[config.mk]
export PLATFORM = ihp-sg13g2
export DESIGN_NAME = pll_reset_sequencer
export DESIGN_NICKNAME = d
export VERILOG_FILES = /design/src/rtl/pll_reset_sequencer_pkg.sv /design/src/rtl/bit_synchronizer.sv /design/src/rtl/pll_reset_sequencer.sv
export SDC_FILE = /design/constraint.sdc
export NUM_CORES = 1
export LEC_CHECK = 0
export BUFFER_PORTS_ARGS = -buffer_cell sg13g2_buf_2
export CAP_MARGIN = 10
export CORE_AREA = 18 18 100 87
export DETAILED_ROUTE_END_ITERATION = 7
export DIE_AREA = 0 0 118 105
export PLACE_DENSITY = 0.68
export REMOVE_ABC_BUFFERS = 1
export SLEW_MARGIN = 40
export SYNTH_ARGS = -nofsm -noshare
export SYNTH_HDL_FRONTEND = slang
export SYNTH_SLANG_ARGS = --single-unit
[constraint.sdc]
create_clock -name CLK -period 2.75 [get_ports CLK]
set_clock_uncertainty 0.2 [all_clocks]
set_input_delay 0.275 -clock CLK [delete_from_list [all_inputs] [get_ports CLK]]
set_output_delay 0.275 -clock CLK [all_outputs]
set_load 0.02 [all_outputs]
[src/rtl/pll_reset_sequencer_pkg.sv]
// Shared PLL-domain definitions: FSM state encodings and elaboration helpers.
package pll_reset_sequencer_pkg;

    typedef enum logic [1:0] {
        WAIT_LOCK = 2'd0,
        STABILIZE = 2'd1,
        HOLD      = 2'd2,
        RUN       = 2'd3
    } state_t;

    function automatic int clog2(input int value);
        int r;
        r = 0;
        for (int i = 0; i < 32; i++) begin
            if ((64'd1 << r) < 64'(value)) begin
                r = r + 1;
            end
        end
        return r;
    endfunction

    function automatic int max2(input int a, input int b);
        return (a > b) ? a : b;
    endfunction

endpackage

[src/rtl/bit_synchronizer.sv]
// Multi-flop synchronizer for a single asynchronous level signal.
module bit_synchronizer #(
    parameter int STAGES = 2
) (
    input  logic clk,
    input  logic clr_n,
    input  logic d,
    output logic q
);

    logic [STAGES-1:0] chain;

    always_ff @(posedge clk or negedge clr_n) begin
        if (!clr_n) begin
            chain <= '0;
        end else begin
            chain <= {chain[STAGES-2:0], d};
        end
    end

    assign q = chain[STAGES-1];

endmodule

[src/rtl/pll_reset_sequencer.sv]
// Qualifies PLL lock and sequences the system reset; tracks lock-loss events.
module pll_reset_sequencer
    import pll_reset_sequencer_pkg::*;
#(
    parameter int SYNC_STAGES   = 2,
    parameter int STABLE_CYCLES = 1024,
    parameter int HOLD_CYCLES   = 16,
    parameter int LOSS_CNT_W    = 8
) (
    input  logic                  CLK,
    input  logic                  resetn,
    input  logic                  locked,
    input  logic                  rst_req,
    input  logic                  clr_lost,
    output logic                  sys_resetn,
    output logic                  ready,
    output logic                  lost_lock,
    output logic [LOSS_CNT_W-1:0] loss_count
);

    localparam int CNT_W = clog2(max2(STABLE_CYCLES, HOLD_CYCLES) + 1);
    localparam logic [CNT_W-1:0] STABLE_LAST = CNT_W'(STABLE_CYCLES - 1);
    localparam logic [CNT_W-1:0] HOLD_LAST   = CNT_W'(HOLD_CYCLES - 1);

    if (SYNC_STAGES < 2 || STABLE_CYCLES < 1 || HOLD_CYCLES < 1) begin : g_bad_params
        $error("pll_reset_sequencer: illegal parameter values");
    end

    state_t           state;
    logic [CNT_W-1:0] cnt;
    logic             locked_s;

    bit_synchronizer #(
        .STAGES (SYNC_STAGES)
    ) u_lock_sync (
        .clk   (CLK),
        .clr_n (resetn),
        .d     (locked),
        .q     (locked_s)
    );

    // Loss handling sits first in each phase so it beats counter completion and rst_req.
    always_ff @(posedge CLK or negedge resetn) begin
        if (!resetn) begin
            state      <= WAIT_LOCK;
            cnt        <= '0;
            sys_resetn <= 1'b0;
            lost_lock  <= 1'b0;
            loss_count <= '0;
        end else begin
            if (clr_lost) begin
                lost_lock <= 1'b0;
            end
            unique case (state)
                WAIT_LOCK: begin
                    if (locked_s) begin
                        state <= STABILIZE;
                        cnt   <= '0;
                    end
                end
                STABILIZE: begin
                    if (!locked_s) begin
                        state <= WAIT_LOCK;
                        cnt   <= '0;
                    end else if (cnt == STABLE_LAST) begin
                        state <= HOLD;
                        cnt   <= '0;
                    end else begin
                        cnt <= cnt + 1'b1;
                    end
                end
                HOLD: begin
                    if (!locked_s) begin
                        state <= WAIT_LOCK;
                        cnt   <= '0;
                    end else if (cnt == HOLD_LAST) begin
                        state      <= RUN;
                        cnt        <= '0;
                        sys_resetn <= 1'b1;
                    end else begin
                        cnt <= cnt + 1'b1;
                    end
                end
                RUN: begin
                    if (!locked_s) begin
                        state      <= WAIT_LOCK;
                        cnt        <= '0;
                        sys_resetn <= 1'b0;
                        lost_lock  <= 1'b1;
                        if (loss_count != '1) begin
                            loss_count <= loss_count + 1'b1;
                        end
                    end else if (rst_req) begin
                        state      <= HOLD;
                        cnt        <= '0;
                        sys_resetn <= 1'b0;
                    end
                end
                default: begin
                    state      <= WAIT_LOCK;
                    cnt        <= '0;
                    sys_resetn <= 1'b0;
                end
            endcase
        end
    end

    assign ready = sys_resetn;

endmodule

==> summary.txt, run 1 <==
Synthesis
  – Sequential area share after synthesis: 48.5%
  – Yosys warnings: 1
  – Top post-synthesis cells by count: 25 x dfrbpq_1, 14 x inv_1, 13 x nor3_1, 12 x nand3_1
  – Dominant cell type by area after synthesis: dfrbpq_1
  – Yosys cell types: 30
  – Synth top area share: 48.5%
  – Post-Syn Area: 0.00253 mm2
  – Area contributors post-synth: dfrbpq_1 48%, mux2_1 5.7%, nor3_1 4.7%
  – Synthesized instance count: 153
  – Cell with the most instances after synthesis: dfrbpq_1
  – Ys flop type: dfrbpq_1
  – Post-synthesis register bit count: 25
  – Avg Cell Area, Syn: 16.5 um2

Clock network
  – Clock latency on the worst-skew pair: 0.20 ns
  – Clock tree buffer depth: 2
  – Setup bufs post-CTS: 0
  – CTS tree: done
  – Root Driver: buf_4
  – H-tree depth: 2
  – Cts bufs inserted: 5
  – Clock slew at reported path FFs: 0.05 ns
  – CTS Sinks: 25

Detailed routing
  – DRT iter0 DRCs: 145
  – Via count: 1150
  – Drt via density: 6.50
  – TritonRoute pass-1 iters: 4
  – Routed WL per cell: 23.2 um
  – Number of routed nets with antenna violations: 0
  – Residual DRC: 0
  – Total length of routed wires: 4100 um

Power and ir drop
  – Worst VDD drop: 2500 uV
  – Sw frac: 15.4%
  – Clk pwr share: 21.8%
  – Int Pwr: 0.000583 W
  – Power Density: 254 mW/mm2
  – Sequential Power Share: 73.4%
  – NetSw: 0.000106 W
  – Combinational share of power: 4.8%
  – Pwr Total: 0.000689 W
  – Leak: 185 nW

Worst hold path
  – Min-delay src: u_lock_sync.chain[0]
  – Hold Path End: u_lock_sync.chain[1]
  – Hold path depth: 0
  – Min-delay worst type: reg -> reg

Worst setup path
  – Critical Path Sink Type: flop
  – FF-to-FF End: cnt[7]
  – FF-to-FF path depth: 5
  – Worst Path Required: 2.63 ns
  – CP Launch Type: flop
  – Setup Crit Path Kind: reg -> reg
  – CP max FO: 8
  – Worst EP arrival: 1.29 ns
  – R2R Setup Slk: 1.34 ns
  – RR Startpoint: state[1]

Layout
  – Fin area: 0.00272 mm2
  – Area Overhead vs Synth: 7.47%
  – Share of cells above drive strength 1: 13.0%
  – Antenna diodes: 0
  – # nets final: 181

Timing
  – Endpoints failing setup: 0
  – Max-slew violations: 0
  – RSZ-0062 raised after global routing: false
  – Worst-Margin Slew: 0.284 ns
  – Fin Hold WS: -0.000390 ns
  – Max-fanout violation count: 0
  – Max-slew headroom: 88.7%
  – Fmax: 0.708 GHz
  – Post-layout minimum cycle time: 1.41 ns
  – Fin Setup TNS: 0 ns
  – Period Utilization, post-route: 51.4%
  – Final hold viol count: 1

Global routing
  – First-pass GRT wire length: 6930 um
  – Vias in the first global route: 1198
  – Largest net degree at the start of global routing: 9
  – Remaining Overflow, GRT: 0
  – Initial antenna violation count: 0
  – Global-route usage over all layers: 4.99%

Floorplan
  – Die width: 118 um
  – Initial Util: 45.5%
  – I/O pins: 16
  – TAP cells: 0
  – Number of core rows: 18
  – Core Box Area: 0.00555 mm2
  – Die ar.: 0.0124 mm2
  – Die H: 105 um

Outcome
  – Status: finished, violations left
  – Failing checks: negative hold slack

Placement
  – Count of input and output buffers: 15
  – Detailed Place HPWL: 3150 um
  – Placer Congestion: 0.492
  – Dpl cell area: 0.00261 mm2

Run
  – Maxcap violations: 0
==> power by group through the flow <==
stage | clock (W) | combinational (W) | sequential [W]
finish | 0.000150 | 0.0000330 | 0.000506
global route | 0.000168 | 0.0000381 | 0.000507
CTS | 0.000156 | 0.0000332 | 0.000506
detailed placement | 0 | 0.0000321 | 0.000513
global placement | 0 | 0.0000306 | 0.000512
floorplan | 0 | 0.0000171 | 0.000513
==> worst max path at each step <==
stage	startpoint	slack, ns	endpoint	cells past startpoint
floorplan	u_lock_sync.chain[1]	1.48	loss_count[6]	4
global placement	u_lock_sync.chain[1]	1.40	cnt[7]	5
detailed placement	u_lock_sync.chain[1]	1.38	cnt[7]	5
CTS	u_lock_sync.chain[1]	1.36	cnt[7]	5
global route	u_lock_sync.chain[1]	1.23	cnt[7]	5
finish	state[1]	1.34	cnt[7]	5
==> cell type report <==
cell class | instances | area [um2]
Timing Repair Buffer | 23 | 203
Clock buffer | 5 | 72.6
Multi-Input combinational cell | 107 | 1120
Inverter | 14 | 76.2
Clock inverter | 3 | 16.3
Fill cell | 345 | 2840
Sequential cell | 25 | 1220
==> registers in the layout, summed over array words and instances, names as in the netlist <==
signal             count
lost_lock              1
state                  2
ready                  1
u_lock_sync.chain      2
cnt                   11
loss_count             8
==> placed cells by master (no fill, tap or decap), types with 5 or more instances in the layout <==
cell      netlist  final
a21oi_1        11     11
buf_1           2      7
buf_2           2     15
buf_4           0      5
dfrbpq_1       25     25
inv_1          14     17
mux2_1          8      8
nand2_1         6      6
nand3_1        12     12
nor2_1          8      8
nor2b_1         5      5
nor3_1         13     13
o21ai_1        11     11
==> cell families after synthesis <==
kind of cell | share of synthesized area, %
simple gates | 25.7
compound gates | 11.3
flops | 48.5
buf+inv | 7.11
mux | 5.74
xor+xnor | 1.72
==> metrics by stage <==
step	worst slack [ns]	util [%]	instances
final	1.34	48.9	177
after global routing	1.23	48.9	177
after CTS	1.36	48.9	177
after detailed placement	1.38	47.0	168
after global placement	1.40	47.0	168
after floorplan	1.48	-	146
==> layer usage <==
metal   routed length (um)  vias to the layer above  share of wire [%]  track usage [%]
Metal5                   8                        -               0.19                0
Metal4                 186                        2                4.5            0.277
Metal3                1780                       45                 43             7.68
Metal2                2130                      499                 52             12.7
Metal1                   -                      604                  -                -
==> repair_timing <==
item | 4_1_cts | 5_1_grt
hold buffers | 1 | 0
gates resized for setup | 0 | 0
hold endpoints to repair | 1 | 0
==> critical path, cell delays in order (launching register included) <==
cell      delay, ns
dfrbpq_1       0.21
buf_1          0.15
nor3_1         0.23
a21oi_1        0.18
a221oi_1       0.20
a21o_1         0.14
Power figures use the tool's default switching activity.
==> inputs of run 2 (changes only) <==
--- a/config.mk
+++ b/config.mk
@@ -10,7 +10,7 @@
 export CORE_AREA = 18 18 100 87
 export DETAILED_ROUTE_END_ITERATION = 7
 export DIE_AREA = 0 0 118 105
-export PLACE_DENSITY = 0.68
+export PLACE_DENSITY = 0.71
 export REMOVE_ABC_BUFFERS = 1
 export SLEW_MARGIN = 40
 export SYNTH_ARGS = -nofsm -noshare
==> constraint.sdc (replaced) <==
create_clock -name CLK -period 1.2 [get_ports CLK]
set_clock_uncertainty 0.2 [all_clocks]
set_input_delay 0.12 -clock CLK [delete_from_list [all_inputs] [get_ports CLK]]
set_output_delay 0.12 -clock CLK [all_outputs]
set_load 0.02 [all_outputs]
==> run 2 against run 1 <==
Effect of this change: the flow finishes with violations (negative setup slack); cell count increased by 17%; sequential cell count unchanged; total power increased by 140%; sequential power increased by 130%; sequential share of layout area decreased by 5.4 points; critical path depth unchanged; maximum frequency increased by 17%; non-clock buffer count increased by 30; setup slack got worse by 1.3 ns; clock power increased by 140%; die area unchanged; global-route usage increased by 0.23 points.
==> summary.txt, run 2 (synthesis results as in run 1) <==
Outcome
  – Status: finished, violations left
  – Failing checks: negative setup slack

Clock network
  – Clock latency on the worst-skew pair: 0.20 ns
  – Clock slew at reported path FFs: 0.05 ns
  – Cts bufs inserted: 5
  – CTS tree: done
  – H-tree depth: 2
  – Root Driver: buf_4
  – Clock tree buffer depth: 2
  – CTS Sinks: 25

Timing
  – Fin Hold WS: 0.00530 ns
  – Post-layout minimum cycle time: 1.20 ns
  – RSZ-0062 raised after global routing: true
  – Max-slew violations: 0
  – Smallest setup slack after layout: -0.00375 ns
  – Max-slew headroom: 91.8%
  – Max-fanout violation count: 0
  – Endpoints failing setup: 1
  – Worst-Margin Slew: 0.207 ns
  – Fmax: 0.831 GHz
  – Final hold viol count: 0
  – Period Utilization, post-route: 100%

Worst setup path
  – CP Launch Type: flop
  – R2R Setup Slk: -0.004 ns
  – Worst EP arrival: 1.07 ns
  – Critical Path Sink Type: flop
  – Worst setup path endpoint: cnt[9]
  – Worst Path Required: 1.07 ns
  – CP max FO: 4
  – Setup Crit Path Kind: reg -> reg
  – FF-to-FF End: cnt[9]
  – FF-to-FF path depth: 5
  – RR Startpoint: cnt[1]
  – CP startpoint: cnt[1]

Detailed routing
  – TritonRoute pass-1 iters: 4
  – Drt via density: 6.17
  – Via count: 1277
  – Number of routed nets with antenna violations: 0
  – Routed WL per cell: 21.8 um
  – DRT iter0 DRCs: 88
  – Residual DRC: 0
  – Total length of routed wires: 4510 um

Global routing
  – Global-route usage over all layers: 5.22%
  – Remaining Overflow, GRT: 0
  – Vias in the first global route: 1311
  – Largest net degree at the start of global routing: 9
  – Initial antenna violation count: 0
  – First-pass GRT wire length: 7320 um

Layout
  – Most frequent cells in the layout: 24 x buf_1, 22 x buf_2, 17 x inv_1, 17 x dfrbpq_1, 12 x nand3_1
  – Biggest register: cnt
  – Fin area: 0.00312 mm2
  – Area Overhead vs Synth: 23.4%
  – Max reg flops: 11
  – Regs by FF count: cnt: 11 flops, loss_count: 8 flops
  – Non-Filler Instances: 207
  – # nets final: 211
  – Antenna diodes: 0
  – Most common cell after layout, fill and taps aside: buf_1
  – Final core area utilization: 56.2%
  – Share of cells above drive strength 1: 28.0%

Placement
  – Dpl cells: 189
  – Count of input and output buffers: 15
  – Placer Congestion: 0.512
  – Dpl cell area: 0.00277 mm2
  – Detailed Place HPWL: 3270 um

Floorplan
  – Number of core rows: 18
  – Die H: 105 um
  – Core Box Area: 0.00555 mm2
  – Initial Util: 45.5%
  – Die ar.: 0.0124 mm2
  – TAP cells: 0
  – Die width: 118 um
  – I/O pins: 16

Power and ir drop
  – Pwr Total: 0.00163 W
  – Power Density: 521 mW/mm2
  – Leak: 170 nW
  – Worst VDD drop: 4950 uV

Run
  – Maxcap violations: 0

Worst hold path
  – Min-delay worst type: in -> reg
[run 2: cell count changes in the layout (fill, tap and decap cells not counted), moves of 2 or more]
| cell | delta |
|---|---|
| nor3_1 | -7 |
| nor2_1 | -2 |
| dfrbpq_2 | +8 |
| a21oi_1 | -3 |
| dfrbpq_1 | -8 |
| dlygate4sd3_1 | +4 |
| nor2_2 | +2 |
| nor2b_1 | -2 |
| buf_2 | +7 |
| nor3_2 | +7 |
| nor2b_2 | +2 |
| a21oi_2 | +3 |
| buf_1 | +17 |
[run 2: worst max-delay path, cell delays in order, from the launching register on]
cell	delay, ns
dfrbpq_2	0.21
nand3_1	0.10
buf_4	0.11
or4_1	0.23
xor2_1	0.13
o21ai_1	0.11
[run 2: repair_timing]
item	CTS	global route
endpoints found under the setup margin	9	16
endpoints found under the hold margin	7	0
pin swaps	1	13
hold buffers	5	0
gates resized for setup	5	29
setup buffers	1	4
[run 2: how the worst min path moves through the flow]
stage | start | endpoint | slack (ns) | depth (start not counted)
final | rst_req | ready | 0.005 | 4
after CTS | rst_req | ready | 0.008 | 4
after global routing | rst_req | ready | 0.02 | 4
after floorplan | locked | u_lock_sync.chain[0] | -0.05 | 0
after detailed placement | u_lock_sync.chain[0] | u_lock_sync.chain[1] | -0.01 | 0
after global placement | u_lock_sync.chain[0] | u_lock_sync.chain[1] | -0.01 | 0
[run 2: layout make-up]
type                            instances  area [um2]
Inverter                               14        76.2
Timing Repair Buffer                   53         494
Multi-Input combinational cell        107        1220
Fill cell                             302        2430
Clock buffer                            5        72.6
Clock inverter                          3        16.3
Sequential cell                        25        1240
[run 2: where the power goes]
group | internal (W) | switching [W]
clock network | 0.000162 | 0.000198
logic | 0.0000468 | 0.0000523
registers | 0.00115 | 0.0000155
[run 2: through the flow]
| stage | worst slack [ns] | TNS, ns |
|---|---|---|
| finish | -0.00375 | -0.00375 |
| global route | -0.0677 | -0.192 |
| CTS | -0.0236 | -0.0236 |
| detailed placement | -0.0341 | -0.111 |
| global placement | -0.00721 | -0.0109 |
| floorplan | -0.0740 | -0.134 |
[run 2: metal layers]
metal	GRT usage [%]	part of all wire [%]	routed length [um]	vias to the layer above
Metal1	-	-	-	665
Metal2	13.7	55	2490	582
Metal3	7.94	42	1920	30
Metal4	0	2.4	106	0
Metal5	0	0	0	-
==> inputs of run 3 (changes only) <==
==> constraint.sdc (replaced) <==
create_clock -name CLK -period 1 [get_ports CLK]
set_clock_uncertainty 0.2 [all_clocks]
set_input_delay 0.1 -clock CLK [delete_from_list [all_inputs] [get_ports CLK]]
set_output_delay 0.1 -clock CLK [all_outputs]
set_load 0.02 [all_outputs]
==> run 3 against run 2 <==
Effect of this change: the run still ends with negative setup slack unresolved; core utilization grew 8.9 points; die area did not move; cell count up 20%; clock-buffer cell count unchanged; largest power group unchanged.
==> summary.txt, run 3 (synthesis results as in run 1) <==
Outcome
  – Status: finished, violations left
  – Failing checks: negative setup slack

Layout
  – Antenna diodes: 0
  – Most common cell after layout, fill and taps aside: buf_1
  – Biggest register: cnt
  – Final core area utilization: 65.1%
  – Regs by FF count: cnt: 11 flops, loss_count: 8 flops
  – Fin area: 0.00361 mm2
  – Max reg flops: 11
  – Fillers: 265
  – Area Overhead vs Synth: 43.0%
  – Share of cells above drive strength 1: 35.7%
  – # nets final: 253
  – Most frequent cells in the layout: 48 x buf_1, 34 x buf_2, 18 x dfrbpq_1

Power and ir drop
  – Int Pwr: 0.00166 W
  – Worst VDD drop: 4840 uV
  – Clk pwr share: 21.5%
  – Sequential Power Share: 69.8%
  – NetSw: 0.000337 W
  – Leak: 148 nW
  – Power Density: 554 mW/mm2
  – Combinational share of power: 8.6%
  – Pwr Total: 0.00200 W
  – Sw frac: 16.9%

Floorplan
  – Die ar.: 0.0124 mm2
  – TAP cells: 0
  – Die H: 105 um
  – Number of core rows: 18
  – Initial Util: 45.5%
  – I/O pins: 16
  – Die width: 118 um
  – Core Box Area: 0.00555 mm2

Worst setup path
  – R2R Setup Slk: -0.19 ns
  – CP Launch Type: flop
  – Critical Path Sink Type: flop
  – Worst Path Required: 0.88 ns
  – Setup Crit Path Kind: reg -> reg
  – CP peak stage delay: 0.22 ns
  – Worst EP arrival: 1.07 ns
  – CP max-delay cell: dfrbpq_2
  – CP max FO: 5
  – CP cell instances: nor2b_2 -> a21o_2 -> buf_2 -> nor3_2 -> mux2_1

Clock network
  – CTS Sinks: 25
  – Clock latency on the worst-skew pair: 0.20 ns
  – Clock slew at reported path FFs: 0.06 ns
  – CTS tree: done
  – H-tree depth: 2
  – Clock tree buffer depth: 2
  – Cts bufs inserted: 5
  – Root Driver: buf_4

Global routing
  – Remaining Overflow, GRT: 0
  – Vias in the first global route: 1444
  – Largest net degree at the start of global routing: 9
  – First-pass GRT wire length: 8600 um
  – Global-route usage over all layers: 6.26%
  – Initial antenna violation count: 0

Worst hold path
  – Min-delay worst type: in -> reg

Detailed routing
  – Routed WL per cell: 22.8 um
  – Number of routed nets with antenna violations: 0
  – TritonRoute pass-1 iters: 4
  – Residual DRC: 0
  – Via count: 1484
  – Drt via density: 5.96
  – DRT iter0 DRCs: 73
  – Total length of routed wires: 5690 um

Timing
  – Max-slew violations: 0
  – Post-layout minimum cycle time: 1.19 ns
  – Fmax: 0.843 GHz
  – Fin Hold WS: 0.0500 ns
  – Period Utilization, post-route: 119%
  – Worst-Margin Slew: 0.167 ns
  – Endpoints failing setup: 22
  – Max-fanout violation count: 0
  – Smallest setup slack after layout: -0.187 ns
  – Final hold viol count: 0
  – RSZ-0062 raised after global routing: true
  – Max-slew headroom: 93.4%

Placement
  – Dpl cell area: 0.00301 mm2
  – Count of input and output buffers: 15
  – Placer Congestion: 0.474
  – Detailed Place HPWL: 3720 um
  – Worst slack at placement: -0.200 ns

Run
  – Maxcap violations: 0
[run 3: layout make-up]
type | instances | area (um2) | area share, %
clock buffer | 5 | 72.6 | 2.01
sequential | 25 | 1240 | 34.2
clock inverter | 3 | 16.3 | 0.452
multi-input combinational | 107 | 1300 | 35.8
inverter | 14 | 76.2 | 2.11
timing repair buffer | 95 | 916 | 25.4
[run 3: path summary, 6_finish.rpt]
| path | from | end | cells past startpoint |
|---|---|---|---|
| max | u_lock_sync.chain[1] | cnt[6] | 5 |
| min | rst_req | state[0] | 4 |
| max reg2reg | u_lock_sync.chain[1] | cnt[6] | 5 |
| min reg2reg | ready | ready | 2 |
| max in group asynchronous | resetn | lost_lock | 3 |
| min in group asynchronous | resetn | u_lock_sync.chain[1] | 2 |
[run 3: through the flow]
stage                     std cells  setup TNS, ns
after floorplan                 146          -3.09
after global placement          221          -2.39
after global routing            249          -3.58
after detailed placement        221          -2.76
final                           249          -2.59
after CTS                       247          -2.03
[run 3: routing by layer]
layer	up-vias	share of wire, %	global-route usage [%]	wire length [um]
Metal4	5	4.5	0.475	255
Metal3	53	39	9.01	2230
Metal1	749	-	-	-
Metal5	-	0.37	0	21
Metal2	677	56	16.7	3180
[run 3: power groups by stage]
stage	Combinational, W	Clock (W)	Sequential [W]
3_3_place_gp	0.000117	0	0.00141
3_5_place_dp	0.000122	0	0.00141
4_1_cts	0.000161	0.000440	0.00139
6_report	0.000173	0.000431	0.00140
5_1_grt	0.000186	0.000478	0.00140
2_1_floorplan	0.0000469	0	0.00141
[run 3: timing repair]
item	4_1_cts	5_1_grt
endpoints found under the setup margin	22	23
gates resized for setup	35	26
hold buffers	4	0
hold endpoints to repair	6	0
pin swaps	20	15
setup buffers	15	5
gates cloned	0	0
[run 3: worst max-delay path: cells and delay by family (launching register included)]
kind	cells	cell delay [ns]
simple gates	2	0.19
buf+inv	1	0.10
mux	1	0.17
flops	1	0.22
compound gates	1	0.19
